File: src/rtl/cu_pkg.sv
// Shared definitions for the mini-CPU hardwired control unit: opcodes, T-state
// encoding, strobe bit positions within the grouped control outputs.
package cu_pkg;

   typedef logic [4:0] opcode_t;

   localparam opcode_t OP_LD   = 5'b00000;
   localparam opcode_t OP_ST   = 5'b00010;
   localparam opcode_t OP_ADD  = 5'b00011;
   localparam opcode_t OP_SUB  = 5'b00100;
   localparam opcode_t OP_AND  = 5'b00101;
   localparam opcode_t OP_OR   = 5'b00110;
   localparam opcode_t OP_ADDI = 5'b01100;
   localparam opcode_t OP_ANDI = 5'b01101;
   localparam opcode_t OP_ORI  = 5'b01110;
   localparam opcode_t OP_BR   = 5'b10010;
   localparam opcode_t OP_JR   = 5'b10011;
   localparam opcode_t OP_IN   = 5'b10110;
   localparam opcode_t OP_OUT  = 5'b10111;
   localparam opcode_t OP_NOP  = 5'b11010;
   localparam opcode_t OP_HALT = 5'b11011;

   localparam opcode_t ALU_ADD = 5'b00011;

   typedef enum logic [3:0] {
      ST_RST  = 4'd0,
      ST_T0   = 4'd1,
      ST_T1   = 4'd2,
      ST_T2   = 4'd3,
      ST_T3   = 4'd4,
      ST_T4   = 4'd5,
      ST_T5   = 4'd6,
      ST_T6   = 4'd7,
      ST_T7   = 4'd8,
      ST_HALT = 4'd9
   } state_e;

   // bus_sel bit positions
   localparam logic [3:0] BUS_PC  = 4'd0;
   localparam logic [3:0] BUS_ZH  = 4'd1;
   localparam logic [3:0] BUS_ZL  = 4'd2;
   localparam logic [3:0] BUS_MDR = 4'd3;
   localparam logic [3:0] BUS_HI  = 4'd4;
   localparam logic [3:0] BUS_LO  = 4'd5;
   localparam logic [3:0] BUS_IN  = 4'd6;
   localparam logic [3:0] BUS_C   = 4'd7;
   localparam logic [3:0] BUS_R   = 4'd8;
   localparam logic [3:0] BUS_RAM = 4'd9;

   // reg_ld bit positions
   localparam logic [3:0] LD_MAR = 4'd0;
   localparam logic [3:0] LD_PC  = 4'd1;
   localparam logic [3:0] LD_MDR = 4'd2;
   localparam logic [3:0] LD_IR  = 4'd3;
   localparam logic [3:0] LD_Y   = 4'd4;
   localparam logic [3:0] LD_HI  = 4'd5;
   localparam logic [3:0] LD_LO  = 4'd6;
   localparam logic [3:0] LD_ZH  = 4'd7;
   localparam logic [3:0] LD_ZL  = 4'd8;
   localparam logic [3:0] LD_OUT = 4'd9;

   // gsel bit positions
   localparam logic [1:0] G_RA = 2'd0;
   localparam logic [1:0] G_RB = 2'd1;
   localparam logic [1:0] G_RC = 2'd2;
   localparam logic [1:0] G_BA = 2'd3;

   // Index of the final T-state of an opcode's sequence; 2 means fetch only.
   function automatic logic [2:0] last_step(input opcode_t op);
      logic [2:0] r;
      case (op)
         OP_ADD, OP_SUB, OP_AND, OP_OR,
         OP_ADDI, OP_ANDI, OP_ORI:   r = 3'd5;
         OP_LD, OP_ST:               r = 3'd7;
         OP_BR:                      r = 3'd6;
         OP_JR, OP_IN, OP_OUT:       r = 3'd3;
         OP_NOP:                     r = 3'd2;
         default:                    r = 3'd2;
      endcase
      return r;
   endfunction

endpackage

File: src/rtl/cu_decode.sv
// Combinational strobe decoder: (T-state, latched opcode, branch flag) to every
// datapath control output. Zero in RST and HALT.
module cu_decode
   import cu_pkg::*;
(
   input  state_e      state_i,
   input  opcode_t     opcode_i,
   input  logic        bflag_i,
   output logic [9:0]  bus_sel_o,
   output logic [9:0]  reg_ld_o,
   output logic [3:0]  gsel_o,
   output logic        rin_o,
   output logic        inc_pc_o,
   output logic        read_o,
   output logic        write_o,
   output logic [4:0]  alu_op_o,
   output logic        run_o
);

   logic is_alu;
   logic is_imm;
   logic is_mem;

   assign is_alu = (opcode_i == OP_ADD) || (opcode_i == OP_SUB) ||
                   (opcode_i == OP_AND) || (opcode_i == OP_OR);
   assign is_imm = (opcode_i == OP_ADDI) || (opcode_i == OP_ANDI) ||
                   (opcode_i == OP_ORI);
   assign is_mem = (opcode_i == OP_LD) || (opcode_i == OP_ST);

   always_comb begin
      bus_sel_o = '0;
      reg_ld_o  = '0;
      gsel_o    = '0;
      rin_o     = 1'b0;
      inc_pc_o  = 1'b0;
      read_o    = 1'b0;
      write_o   = 1'b0;
      alu_op_o  = '0;
      run_o     = 1'b1;
      case (state_i)
         ST_T0: begin
            bus_sel_o[BUS_PC] = 1'b1;
            reg_ld_o[LD_MAR]  = 1'b1;
            reg_ld_o[LD_ZH]   = 1'b1;
            reg_ld_o[LD_ZL]   = 1'b1;
            inc_pc_o          = 1'b1;
            alu_op_o          = ALU_ADD;
         end
         ST_T1: begin
            bus_sel_o[BUS_ZL] = 1'b1;
            reg_ld_o[LD_PC]   = 1'b1;
            reg_ld_o[LD_MDR]  = 1'b1;
            read_o            = 1'b1;
         end
         ST_T2: begin
            bus_sel_o[BUS_MDR] = 1'b1;
            reg_ld_o[LD_IR]    = 1'b1;
         end
         ST_T3: begin
            if (is_alu || is_imm) begin
               gsel_o[G_RB]     = 1'b1;
               bus_sel_o[BUS_R] = 1'b1;
               reg_ld_o[LD_Y]   = 1'b1;
            end else if (is_mem) begin
               gsel_o[G_RB]   = 1'b1;
               gsel_o[G_BA]   = 1'b1;
               reg_ld_o[LD_Y] = 1'b1;
            end else if (opcode_i == OP_BR) begin
               gsel_o[G_RA]     = 1'b1;
               bus_sel_o[BUS_R] = 1'b1;
            end else if (opcode_i == OP_JR) begin
               gsel_o[G_RA]     = 1'b1;
               bus_sel_o[BUS_R] = 1'b1;
               reg_ld_o[LD_PC]  = 1'b1;
            end else if (opcode_i == OP_IN) begin
               bus_sel_o[BUS_IN] = 1'b1;
               gsel_o[G_RA]      = 1'b1;
               rin_o             = 1'b1;
            end else if (opcode_i == OP_OUT) begin
               gsel_o[G_RA]     = 1'b1;
               bus_sel_o[BUS_R] = 1'b1;
               reg_ld_o[LD_OUT] = 1'b1;
            end
         end
         ST_T4: begin
            if (is_alu) begin
               gsel_o[G_RC]     = 1'b1;
               bus_sel_o[BUS_R] = 1'b1;
               reg_ld_o[LD_ZH]  = 1'b1;
               reg_ld_o[LD_ZL]  = 1'b1;
               alu_op_o         = opcode_i;
            end else if (is_imm) begin
               bus_sel_o[BUS_C] = 1'b1;
               reg_ld_o[LD_ZH]  = 1'b1;
               reg_ld_o[LD_ZL]  = 1'b1;
               alu_op_o         = opcode_i;
            end else if (is_mem) begin
               bus_sel_o[BUS_C] = 1'b1;
               reg_ld_o[LD_ZH]  = 1'b1;
               reg_ld_o[LD_ZL]  = 1'b1;
               alu_op_o         = ALU_ADD;
            end else if (opcode_i == OP_BR) begin
               bus_sel_o[BUS_PC] = 1'b1;
               reg_ld_o[LD_Y]    = 1'b1;
            end
         end
         ST_T5: begin
            if (is_alu || is_imm) begin
               bus_sel_o[BUS_ZL] = 1'b1;
               gsel_o[G_RA]      = 1'b1;
               rin_o             = 1'b1;
            end else if (is_mem) begin
               bus_sel_o[BUS_ZL] = 1'b1;
               reg_ld_o[LD_MAR]  = 1'b1;
            end else if (opcode_i == OP_BR) begin
               bus_sel_o[BUS_C] = 1'b1;
               reg_ld_o[LD_ZH]  = 1'b1;
               reg_ld_o[LD_ZL]  = 1'b1;
               alu_op_o         = ALU_ADD;
            end
         end
         ST_T6: begin
            if (opcode_i == OP_LD) begin
               read_o           = 1'b1;
               reg_ld_o[LD_MDR] = 1'b1;
            end else if (opcode_i == OP_ST) begin
               gsel_o[G_RA]     = 1'b1;
               bus_sel_o[BUS_R] = 1'b1;
               reg_ld_o[LD_MDR] = 1'b1;
            end else if (opcode_i == OP_BR) begin
               bus_sel_o[BUS_ZL] = 1'b1;
               reg_ld_o[LD_PC]   = bflag_i;
            end
         end
         ST_T7: begin
            if (opcode_i == OP_LD) begin
               bus_sel_o[BUS_MDR] = 1'b1;
               gsel_o[G_RA]       = 1'b1;
               rin_o              = 1'b1;
            end else if (opcode_i == OP_ST) begin
               write_o = 1'b1;
            end
         end
         default: run_o = 1'b0;
      endcase
      // HI/LO, Zhigh and RAM paths are never sourced by this instruction set.
      bus_sel_o[BUS_ZH]  = 1'b0;
      bus_sel_o[BUS_HI]  = 1'b0;
      bus_sel_o[BUS_LO]  = 1'b0;
      bus_sel_o[BUS_RAM] = 1'b0;
      reg_ld_o[LD_HI]    = 1'b0;
      reg_ld_o[LD_LO]    = 1'b0;
   end

endmodule

File: src/rtl/control_sequencer.sv
// Hardwired T-state sequencer for the mini CPU. Optional CU_MEM_WAIT_EN adds a
// mem_ready input that stretches every Read/Write step until memory completes.
module control_sequencer
   import cu_pkg::*;
#(
   parameter int OPW = 5
) (
   input  logic        Clock,
   input  logic        clear,
   input  logic [31:0] irOut,
   input  logic        branchCompare,
`ifdef CU_MEM_WAIT_EN
   input  logic        mem_ready,
`endif
   output logic [9:0]  bus_sel,
   output logic [9:0]  reg_ld,
   output logic [3:0]  gsel,
   output logic        Rin,
   output logic        IncPC,
   output logic        Read,
   output logic        Write,
   output logic [4:0]  alu_op,
   output logic        Run
);

   state_e           state_q, state_d;
   logic [OPW-1:0]   opcode_q, opcode_d;
   logic             bflag_q, bflag_d;
   opcode_t          ir_op;
   opcode_t          op_q;
   logic [2:0]       step;
   logic [2:0]       last;
   logic             mem_hold;
   logic             unused_ir;

   assign ir_op     = opcode_t'(irOut[31 -: OPW]);
   assign op_q      = opcode_t'(opcode_q);
   assign unused_ir = ^irOut[31-OPW:0];

`ifdef CU_MEM_WAIT_EN
   assign mem_hold = (Read | Write) & ~mem_ready;
`else
   assign mem_hold = 1'b0;
`endif

   always_comb begin
      state_d  = state_q;
      opcode_d = opcode_q;
      bflag_d  = bflag_q;
      step     = 3'(4'(state_q) - 4'(ST_T0));
      last     = last_step(op_q);
      case (state_q)
         ST_RST: state_d = ST_T0;
         ST_T0:  state_d = ST_T1;
         ST_T1:  state_d = ST_T2;
         ST_T2: begin
            // IR is loaded from the bus on this edge; capture its opcode alongside.
            opcode_d = irOut[31 -: OPW];
            if (ir_op == OP_HALT)
               state_d = ST_HALT;
            else if (last_step(ir_op) == 3'd2)
               state_d = ST_T0;
            else
               state_d = ST_T3;
         end
         ST_T3, ST_T4, ST_T5, ST_T6: begin
            if ((state_q == ST_T3) && (op_q == OP_BR))
               bflag_d = branchCompare;
            state_d = (step >= last) ? ST_T0 : state_e'(4'(state_q) + 4'd1);
         end
         ST_T7:   state_d = ST_T0;
         ST_HALT: state_d = ST_HALT;
         default: state_d = ST_RST;
      endcase
      if (mem_hold)
         state_d = state_q;
   end

   always_ff @(posedge Clock) begin
      if (clear) begin
         state_q  <= ST_RST;
         opcode_q <= '0;
         bflag_q  <= 1'b0;
      end else begin
         state_q  <= state_d;
         opcode_q <= opcode_d;
         bflag_q  <= bflag_d;
      end
   end

   cu_decode u_decode (
      .state_i   (state_q),
      .opcode_i  (op_q),
      .bflag_i   (bflag_q),
      .bus_sel_o (bus_sel),
      .reg_ld_o  (reg_ld),
      .gsel_o    (gsel),
      .rin_o     (Rin),
      .inc_pc_o  (IncPC),
      .read_o    (Read),
      .write_o   (Write),
      .alu_op_o  (alu_op),
      .run_o     (Run)
   );

endmodule

File: config.mk
export PLATFORM = asap7
export DESIGN_NAME = control_sequencer
export DESIGN_NICKNAME = d
export VERILOG_FILES = /design/src/rtl/cu_pkg.sv /design/src/rtl/cu_decode.sv /design/src/rtl/control_sequencer.sv
export SDC_FILE = /design/constraint.sdc
export NUM_CORES = 1
export LEC_CHECK = 0
export ABC_AREA = 1
export BUFFER_PORTS_ARGS = -buffer_cell BUFx2_ASAP7_75t_R
export CAP_MARGIN = 20
export CORE_ASPECT_RATIO = 0.5
export CORE_MARGIN = 1
export CORE_UTILIZATION = 50
export CORNER = TC
export CTS_CLUSTER_DIAMETER = 20
export CTS_CLUSTER_SIZE = 8
export DETAILED_ROUTE_END_ITERATION = 10
export GPL_TIMING_DRIVEN = 1
export PLACE_DENSITY = 0.8
export SLEW_MARGIN = 15
export SYNTH_ARGS = -nofsm -noshare
export SYNTH_HDL_FRONTEND = slang
export SYNTH_HIERARCHICAL = 1
export SYNTH_MINIMUM_KEEP_SIZE = 0
export SYNTH_SLANG_ARGS = --single-unit
export TNS_END_PERCENT = 50
File: constraint.sdc
# times in ps, capacitances in fF
create_clock -name Clock -period 500 [get_ports Clock]
set_input_delay 100 -clock Clock [delete_from_list [all_inputs] [get_ports Clock]]
set_output_delay 100 -clock Clock [all_outputs]
set_load 0.5 [all_outputs]
==> summary by stage, run 1 <==
Run status
The flow ran to the end, and the final reports show no timing, DRC or antenna violations.

Critical path
The worst setup slack for register-to-register paths is 205 ps. In this run the critical register-to-register path is launched from state_q[0]. The dominant cell type by count on the critical path is OAI21x1. The endpoint of the worst-slack reg-to-reg timing path is last[2]. The number of buffers and inverters on the critical path is 2. The signal on the critical path passes through INVx1 > NOR2x1 > NAND2x2 > OAI21x1 > OAI21x1 > NAND2x1 > BUFx2. The type of element launching the critical path is a register. For the worst setup path, the data arrival time is 325 ps. Along the worst path, the maximum fanout reaches 10.

Among all stages on the critical path, the largest delay is contributed by DFFHQNx1. The largest single stage delay on the critical path is 59 ps. The cell family contributing the most delay on the critical path is buffers and inverters. The worst register-to-register path has a depth of 8. The critical path in this run is classified as register to output port. The worst endpoint required time is 400 ps. STA classifies the critical path endpoint as an output port.

Layout
After filler insertion, the fill cell instance count of the layout stands at 275. The number of inserted diodes is 0. The final net count is a little under 300.

Of the cells placed in the final design, the portion with a size suffix greater than 1 is 0.272. Measured on the finished design, the core utilization comes to 0.566. The area growth from synthesis to layout is 8.73%.

Clock tree
The CTS tree is done. The later pin in the worst-skew pair is clocked with a latency of around 42 ps. The TritonCTS sink count is 13.

The clock tree root driver cell is BUFx2. The clock-pin slew reported for the worst setup and hold paths after clock tree synthesis is 24 ps. In this run, post-CTS repair resized a total of 0 instances. The number of hold buffers added after CTS is 0. The post-CTS setup repair buffer count is 0. The number of buffers inserted during clock tree synthesis is 3. The clock passes through at most 2 buffers. In this run the number of H-tree levels came out at 1.

Synth
The post-synthesis async set-or-reset flop share is 0. The synthesized flop and latch total is 13. In this run the cell area of the synthesized design comes to 25.4 sq um.

The count of cell types in the netlist is 31. The fraction of the yosys area taken by sequential cells is 0.149. The Yosys step of the flow raised 33 warnings.

The synthesized instance count is 230. The post-synthesis average cell area is ~0.11 sq um. The predominant post-synthesis flop cell is DFFHQNx1.

Power and ir drop
Summed over all cells, the static leakage comes to 25.2 nW. Across the VDD grid, the largest voltage drop is 1.30 mV. Of the total power, the share spent switching nets is 0.407. Of the total power, the clock network draws 0.188. The share of power burned in combinational logic is 0.436. In this run the power density over the cells is 3450 nW/um^2. The part of the total power dissipated in sequential elements is 0.375. For this design the total switching power over the nets is 0.0388 mW. The total internal power is approximately 0.056 mW.

STA
The transition at the pin with the smallest max-transition slack is around 120 ps. The number of endpoints with negative hold slack in the final report is 0. The number of max-slew violations in the final report is 0.

For the final database, setup skew stands at 3.31 ps. In the finished design, the share of the clock period the worst path needs comes to 0.850. The post-route setup TNS is 0 ps.

Setup repair after global routing left no endpoint under its margin. Setup violations remaining at the end of the flow were counted as 0. Derived from the worst setup path, the maximum achievable clock frequency is 2.35 GHz. The worst max-slew margin expressed relative to the limit is 0.635. The final critical path time including I/O delays and setup is 425 ps.

Route
The final routed DRC violation total is 0. Using the TritonRoute via totals, the vias-per-cell ratio works out to 6.38. For this run, the detailed router's first-pass iteration total came to 4.

The routed layout has 1,869 vias. In this run, the number of DRC markers left after iteration 0 of detailed routing was 50. The average routed wire per standard cell is 1.55 um. The detail route stage leaves a number of antenna-violating nets equal to 0. The aggregate routed wire length is approximately 460 um.

Die
The initialized floorplan defines 18 standard-cell rows. The initial cell density of the core is 0.520. The area inside the core boundary is 48.8 sq um. Measured along the y axis, the die boundary spans roughly 7 um. The die area is 85.0 sq um. The count of pins on the block boundary is just under 70.

From left edge to right edge, the die measures ~12 um.

Global routing
The wire length of the first global-routing pass is between 700 and 800 um. Entering global routing, the biggest net connects 12 pins. Across every metal layer, demand over resource in global routing totals 0.0676. The via count of the first global-routing pass came to 1,810. The aggregate global routing overflow is 0.

Place
The count of buffers added on input and output ports is 34. At the end of routability-driven placement, the weighted congestion stood at ~0.51. Detailed placement ended at an HPWL of between 300 and 400 um.

Worst hold path
Along the worst hold path, the cell count comes to 3. The path class of the tightest hold or removal check is register to register. The end point of the most critical hold path is bflag_q. The startpoint of the worst hold path is bflag_q.

Flow run
The tool flagged a number of max-cap violations equal to 0.
## cells in the mapped netlist (3+ instances only)
cell type / instances / share of area
INVx1: 29 / 0.050
NAND2x1: 27 / 0.093
AOI21x1: 24 / 0.11
NOR2x1: 24 / 0.083
OAI21x1: 24 / 0.11
DFFHQNx1: 13 / 0.15
AO21x1: 10 / 0.034
NAND3x1: 10 / 0.063
BUFx2: 8 / 0.023
BUFx6f: 8 / 0.046
AND2x2: 7 / 0.024
NAND2x2: 6 / 0.034
OR3x1: 6 / 0.021
NOR2x2: 5 / 0.029
NOR3x1: 5 / 0.032
INVx2: 3 / 0.0069
## worst register-to-register path, delay by kind of cell, from the launching register on
kind                   cells  stage delay (ps)
AOI/OAI and AO/OA          3               65
buffers and inverters      2               38
and+or+nand+nor            3               95
DFF                        1               87
## power groups by stage
stage | Sequential (mW) | Combinational (mW) | Clock (mW)
floorplan | 0.0356 | 0.0383 | 0
global placement | 0.0370 | 0.0411 | 0
detailed placement | 0.0371 | 0.0417 | 0
CTS | 0.0358 | 0.0418 | 0.0183
global route | 0.0359 | 0.0438 | 0.0194
finish | 0.0358 | 0.0416 | 0.0180
## flip-flops by register name, summed over array words and instances (netlist names)
signal,count
state_q,4
last,3
bflag_q,1
op_q,5
## layer usage
metal	wire length, um	GRT usage	vias to the layer above
M1	-	-	775
M2	174	0.148	977
M3	220	0.141	100
M4	45	0.0161	17
M5	15	0.0238	0
M6	0	0	0
M7	0	0	-
## stage by stage
| stage | cells | worst slack, ps | area (sq um) | total power [mW] | hold slack [ps] |
|---|---|---|---|---|---|
| after floorplan | 236 | 165 | 25.7 | 0.0739 | 62.0 |
| final | 293 | 74.9 | 27.6 | 0.0953 | 63.3 |
| after CTS | 293 | 74.7 | 27.6 | 0.0959 | 63.8 |
| after global routing | 293 | 62.6 | 27.6 | 0.0991 | 69.2 |
| after global placement | 289 | 129 | 27.3 | 0.0782 | 63.5 |
| after detailed placement | 289 | 125 | 27.3 | 0.0788 | 64.0 |
## layout by cell type, fill, tap and decap left out, drive strengths merged
cell	n
NAND2	33
NOR2	29
XOR2	2
AND2	7
AO22	1
AOI211	1
AND4	1
OR3	6
AND3	5
BUF	38
OR4	2
AO21	10
OA21	2
OAI21	24
NOR3	5
AOI21	24
DFFHQN	13
NAND3	10
INV	37
TIELO	7
## worst max path at each step
stage | start | end | slack [ps] | cells after the start
3_3_place_gp | op_q[2] | reg_ld[8] | 129 | 7
5_1_grt | op_q[2] | reg_ld[7] | 63 | 7
3_5_place_dp | op_q[2] | reg_ld[7] | 125 | 7
4_1_cts | op_q[2] | reg_ld[7] | 75 | 7
2_1_floorplan | state_q[3] | reg_ld[8] | 165 | 6
6_report | op_q[2] | reg_ld[7] | 75 | 7
## layout make-up
type,instances,area (sq um),share of cell area
tap,36,1.05,0.0380
sequential,13,3.79,0.137
multi-input combinational,162,17.8,0.645
inverter,37,1.88,0.0681
clock buffer,4,0.292,0.0106
timing repair buffer,34,2.48,0.0898
tie,7,0.306,0.0111
## kinds of logic (layout without fill, tap and decap cells)
| family | after synthesis | after routing | share of synthesized area |
|---|---|---|---|
| xor gates and xnor gates | 2 | 2 | 0.0132 |
| AOI/OAI and AO/OA | 62 | 62 | 0.275 |
| and+or+nand+nor | 98 | 98 | 0.413 |
| other | 1 | 7 | 0.00172 |
| DFF | 13 | 13 | 0.149 |
| buffers and inverters | 54 | 75 | 0.148 |
Power figures use the tool's default switching activity.
==> inputs of run 2 (changes only) <==
CORE_ASPECT_RATIO = 0.75   (was 0.5)
==> summary by stage, run 2 (synthesized netlist as in run 1, its figures left out) <==
Critical path
The worst setup path is launched from a register. The class of the most critical setup path is register to output port. Setup slack on the worst reg-to-reg path comes out at around 200 ps. The cell that appears most often on the critical path is OAI21x1. The slowest stage cell on the critical path is DFFHQNx1. The element type at the critical path end is an output port. The endpoint of the worst-slack reg-to-reg timing path is last[0]. At the worst endpoint, the arrival time is 328 ps. The launching point of the worst reg2reg path is state_q[0]. Data on the critical path is required at its endpoint by around 400 ps.

The largest fanout on the critical path is 9. The critical path goes through INVx1 > NOR2x1 > NAND2x2 > OAI21x1 > OAI21x1 > NAND2x1 > BUFx2. For this run, the slowest stage of the critical path takes 59 ps.

The count of cells along the worst register-to-register path is 8.

Die
For this configuration, the core starts out at a cell density of 0.524. In this run the core area contains 22 standard-cell rows. The die outline height is 8.17 um. The die covers around 84 sq um. For this design the top-level I/O count stands at 69.

The width of the die is 10.2 um. The core region is 48.4 sq um.

Power and ir drop
The total chip power is 0.0958 mW. Power spread over the standard cell area amounts to approximately 3400 nW/um^2. The leakage power summed over all cells is 25.2 nW. Across the VDD grid, the largest voltage drop is 1.54 mV.

Route
In the routed design, unresolved DRC markers number 0. The routed design uses 204 um of M3 wire. The M4 wire length is 50 um.

The detailed router put a total of ~180 um of wire on M2. The count of nets left with antenna violations once routing finished came out at 0. The detailed router finished its first iteration with 27 violations. The number of iterations in the first detailed-routing pass is 3.

The routed layout has 1,963 vias. The via density per instance is 6.52. The average routed wire per standard cell is 1.52 um. The aggregate routed wire length is 459 um.

Layout
The register with the most flip-flops in the layout has 5 of them. In the layout the commonest cells are 38 x BUFx2, 29 x INVx1, 27 x NAND2x1. In the final layout, the share of cells above drive strength 1 is 0.272.

The final core utilization is 0.575. Compared with the post-synthesis result, the final layout area differs by 9.65%. The final layout contains 293 nets.

Excluding fillers, the count of instances in the completed layout stands at 301. The number of inserted diodes is 0. The library cell used most frequently in the layout, excluding fill and tap cells, is BUFx2.

Place
Including well taps, the total number of placed cells is 297. The congestion estimate from routability-driven global placement came to approximately 0.55. The HPWL reported at the end of detailed placement is ~400 um. The number of port buffers is 34.

STA
The final clock period utilization by the worst path is 0.856. The final critical path time including I/O delays and setup is ~430 ps. Setup violations remaining at the end of the flow were counted as 0.

The worst max-slew margin expressed relative to the limit is 0.639. The number of max-slew violations in the final report is 0. The smallest hold slack is 64.4 ps.

The peak clock frequency supported by timing is 2.34 GHz. For the final database, setup skew stands at 3.16 ps. The number of endpoints with negative hold slack in the final report is 0. Summed over all failing endpoints, the final setup total negative slack is 0 ps. The transition at the pin with the smallest max-transition slack is 116 ps.

Setup repair after global routing left no endpoint under its margin.

Clock tree
The clock tree root driver cell is BUFx2. In this run the number of H-tree levels came out at 1. The number of gates resized after CTS was 0. At the later pin of the worst-skew pair, clock insertion delay measures 43 ps. The number of setup buffers added after CTS is 0. The TritonCTS sink count is 13. TritonCTS built the clock tree.

The clock-pin slew reported for the worst setup and hold paths after clock tree synthesis is 25 ps. The number of hold buffers added after CTS is 0. The number of buffers on the longest clock path is 2.

The number of buffers inserted during clock tree synthesis is 3.

Worst hold path
The startpoint identified for the worst hold timing path is bflag_q. The end point of the most critical hold path is bflag_q. The worst hold path was traced through 3 stages. The classification of the worst-slack hold path is register to register.

Global routing
For this run, the total global-route usage over all layers was measured as 0.0706. The first global-routing pass estimated between 700 and 800 um of wire. The via count of the first global-routing pass is 1,813. After global routing the overflow that remains totals 0. The largest net degree at the start of global routing is 12.

Flow run
The number of maximum-capacitance constraint violations is 0.

Run status
The flow ran to the end, and the final reports show no timing, DRC or antenna violations.
[run 2: cell counts in the layout (fill, tap and decap cells not counted)]
No cell type changed its count.
[run 2: critical path, delay by kind of cell (launching register included)]
family	cells	cell delay (ps)
buffers and inverters	2	78
AO/OA/AOI/OAI	2	61
flip-flops	1	59
AND/OR/NAND/NOR	3	84
[run 2: cell type report]
type / count / area, sq um
fill: 289 / 20.6
inverter: 37 / 1.88
clock buffer: 4 / 0.292
tap: 44 / 1.28
multi-input combinational: 162 / 17.8
timing repair buffer: 34 / 2.48
sequential: 13 / 3.79
tie: 7 / 0.306
[run 2: per-stage QoR]
step,setup slack (ps),cell area (sq um)
floorplan,165,25.7
global placement,127,27.6
detailed placement,124,27.6
CTS,72.3,27.8
global route,57.1,27.8
finish,71.8,27.8
[run 2: power breakdown]
group          internal (mW)  switching (mW)  leakage (nW)
logic                 0.0151          0.0265          22.1
registers             0.0333         0.00252          2.86
clock network        0.00812          0.0103         0.273
[run 2: layer usage]
metal | vias up | share of wire | global-route usage
M1 | 775 | - | -
M2 | 1038 | 0.39 | 0.170
M3 | 113 | 0.44 | 0.122
M4 | 37 | 0.11 | 0.0286
M5 | 0 | 0.054 | 0.0271
M6 | 0 | 0 | 0
M7 | - | 0 | 0
[run 2: worst max path at each step]
| stage | startpoint | endpoint | slack [ps] |
|---|---|---|---|
| 2_1_floorplan | state_q[3] | reg_ld[8] | 165 |
| 3_5_place_dp | op_q[2] | reg_ld[7] | 124 |
| 5_1_grt | op_q[0] | reg_ld[8] | 57 |
| 4_1_cts | op_q[2] | reg_ld[7] | 72 |
| 6_report | op_q[0] | reg_ld[7] | 72 |
| 3_3_place_gp | op_q[2] | reg_ld[8] | 127 |
==> inputs of run 3 (changes only) <==
BUFFER_PORTS_ARGS = not set   (was -buffer_cell BUFx2_ASAP7_75t_R)
DONT_BUFFER_PORTS = 1   (was not set)
PLACE_DENSITY = 0.68   (was 0.8)
==> summary by stage, run 3 (synthesized netlist as in run 1, its figures left out) <==
Clock tree
In this run the number of H-tree levels came out at 1. The total of cells resized after clock tree synthesis is 0. The number of buffers inserted during clock tree synthesis is 3. The post-CTS setup repair buffer count is 0. The clock insertion delay at the later pin of the skew report is 43 ps. The TritonCTS sink count is 13. The number of buffers on the longest clock path is 2. TritonCTS built the clock tree. Hold repair after CTS inserted 0 buffers.

The clock tree root driver cell is BUFx2. The clock-pin slew reported for the worst setup and hold paths after clock tree synthesis is around 27 ps.

Layout
The relative area change from synthesis to final layout is 0.403%. 0 antenna diodes ended up in the layout. The final net count is 259. The area of all placed cells without fillers is 25.5 sq um. The library cells used most frequently in the layout, excluding fill and tap cells, are 29 x INVx1, 27 x NAND2x1, 24 x AOI21x1, 24 x OAI21x1, 24 x NOR2x1. The share of cells above drive strength 1 is 0.161. The register with the most flip-flops in the layout has 5 of them. Leaving out fill and tap cells, the most frequent cell in the layout is INVx1.

STA
The post-route setup TNS is 0 ps. At the pin with the least slew margin, the transition time is 113 ps. The final critical path time including I/O delays and setup is 409 ps. Timing would allow up to 2.44 GHz. The final clock period utilization by the worst path is 0.818. The number of max-slew violations in the final report came to 0.

The worst max-slew margin expressed relative to the limit is 0.646. Setup repair after global routing left no endpoint under its margin. Hold is met by 44.3 ps. The number of failing setup endpoints in the final timing report is 0.

On the final layout, the worst clock skew is 3.26 ps. The number of endpoints with negative hold slack in the final report is 0.

Power and ir drop
In this run the power density over the cells is 3780 nW/um^2. IR analysis of the VDD net gives a maximum drop of 1.46 mV. Summed over all cells, the static leakage comes to 21.9 nW.

Route
Using the TritonRoute via totals, the vias-per-cell ratio works out to about 6.6. The M4 wire length is ~40 um. In the routed design, unresolved DRC markers number 0. The number of vias after detailed routing is 1,758. After detailed routing, the total wire length is between 400 and 500 um.

The detailed router finished its first iteration with 23 violations. The average routed wire per standard cell is 1.68 um. The count of antenna-violating nets left after detailed routing is 0. For this block, wires on M2 add up to 195 um. Summed over all nets, wire length on M3 after detailed routing comes to 188 um. The pre-antenna-repair detailed-routing pass consisted of 2 iterations.

Critical path
The largest fanout on the critical path is 9. The launching point of the worst reg2reg path is state_q[0]. The class of the most critical setup path is register to output port. For this design, the slowest cell found on the critical path is DFFHQNx1. The critical path goes through INVx1 > NOR2x1 > NAND2x2 > OAI21x1 > OAI21x1 > NAND2x1. The element type at the critical path end is an output port. The worst endpoint required time is 400 ps. The delay of the slowest cell on the worst path is 60 ps.

In this design, the largest share of critical-path delay is due to simple AND/OR/NAND/NOR gates. The worst setup path startpoint is op_q[0]. The type of element launching the critical path is a register.

Data arrives at the worst endpoint at 309 ps. The number of buffers and inverters on the critical path is 1. The dominant cell type by count on the critical path is OAI21x1.

Place
The HPWL reported at the end of detailed placement is approximately 370 um. At the end of routability-driven placement, the weighted congestion stood at between 0.5 and 0.6. After detailed placement, the total cell area comes to 25.1 sq um. The number of port buffers is 0.

Flow run
The number of maximum-capacitance constraint violations is 0.

Global routing
The aggregate global routing overflow is 0. The largest net degree at the start of global routing is 12. The first global-routing pass estimated 743 um of wire.

The via count of the first global-routing pass is ~1,600. For this run, the total global-route usage over all layers was measured as 0.0685.

Run status
The run finished with clean final reports.

Die
The width of the die is 10.2 um. The die is 8.17 um tall. The floorplan has 22 rows. For this configuration, the core starts out at a cell density of 0.524. The die area is approximately 84 sq um.

Pin placement for this block handled 69 I/O pins. The area inside the core boundary is 48.4 sq um.

Worst hold path
The classification of the worst-slack hold path is input pin to register. The startpoint identified for the worst hold timing path is clear.
-- run 3: cell count changes in the layout (fill, tap and decap cells not counted) --
cell,before,now
BUFx10,0,1
BUFx2,38,3
-- run 3: final timing paths --
check / to / slack [ps] / cells after the start
min: bflag_q / 44 / 1
min reg2reg: bflag_q / 62 / 3
max: reg_ld[8] / 91 / 6
max reg2reg: last[2] / 204 / 8
-- run 3: layer usage --
layer,vias to the layer above,part of all wire,GRT usage
M1,708,-,-
M2,921,0.43,0.181
M3,95,0.42,0.106
M4,34,0.089,0.0245
M5,0,0.053,0.0271
M6,0,0,0
M7,-,0,0
-- run 3: worst reg2reg max path: cells and delay by family, from the launching register on --
kind	cells	stage delay, ps
and+or+nand+nor	3	94
DFF	1	88
AOI/OAI and AO/OA	3	65
buffers and inverters	2	37
-- run 3: cell type report --
| type | count | area [sq um] |
|---|---|---|
| tie cells | 7 | 0.306 |
| inverters | 37 | 1.88 |
| well taps | 44 | 1.28 |
| fillers | 283 | 22.9 |
| flip-flops and latches | 13 | 3.79 |
| multi-input cells | 162 | 17.8 |
| clock buffers | 4 | 0.423 |
-- run 3: through the flow --
stage	utilization	setup slack [ps]	total power [mW]	instances
after floorplan	-	165	0.0739	236
after global placement	0.518	146	0.0724	263
after detailed placement	0.518	144	0.0725	263
after CTS	0.526	91.9	0.0970	267
after global routing	0.526	77.6	0.0999	267
final	0.526	90.8	0.0964	267
-- run 3: where the power goes --
group          switching [mW]  internal (mW)
clock                  0.0109         0.0145
combinational          0.0241         0.0111
sequential            0.00250         0.0333
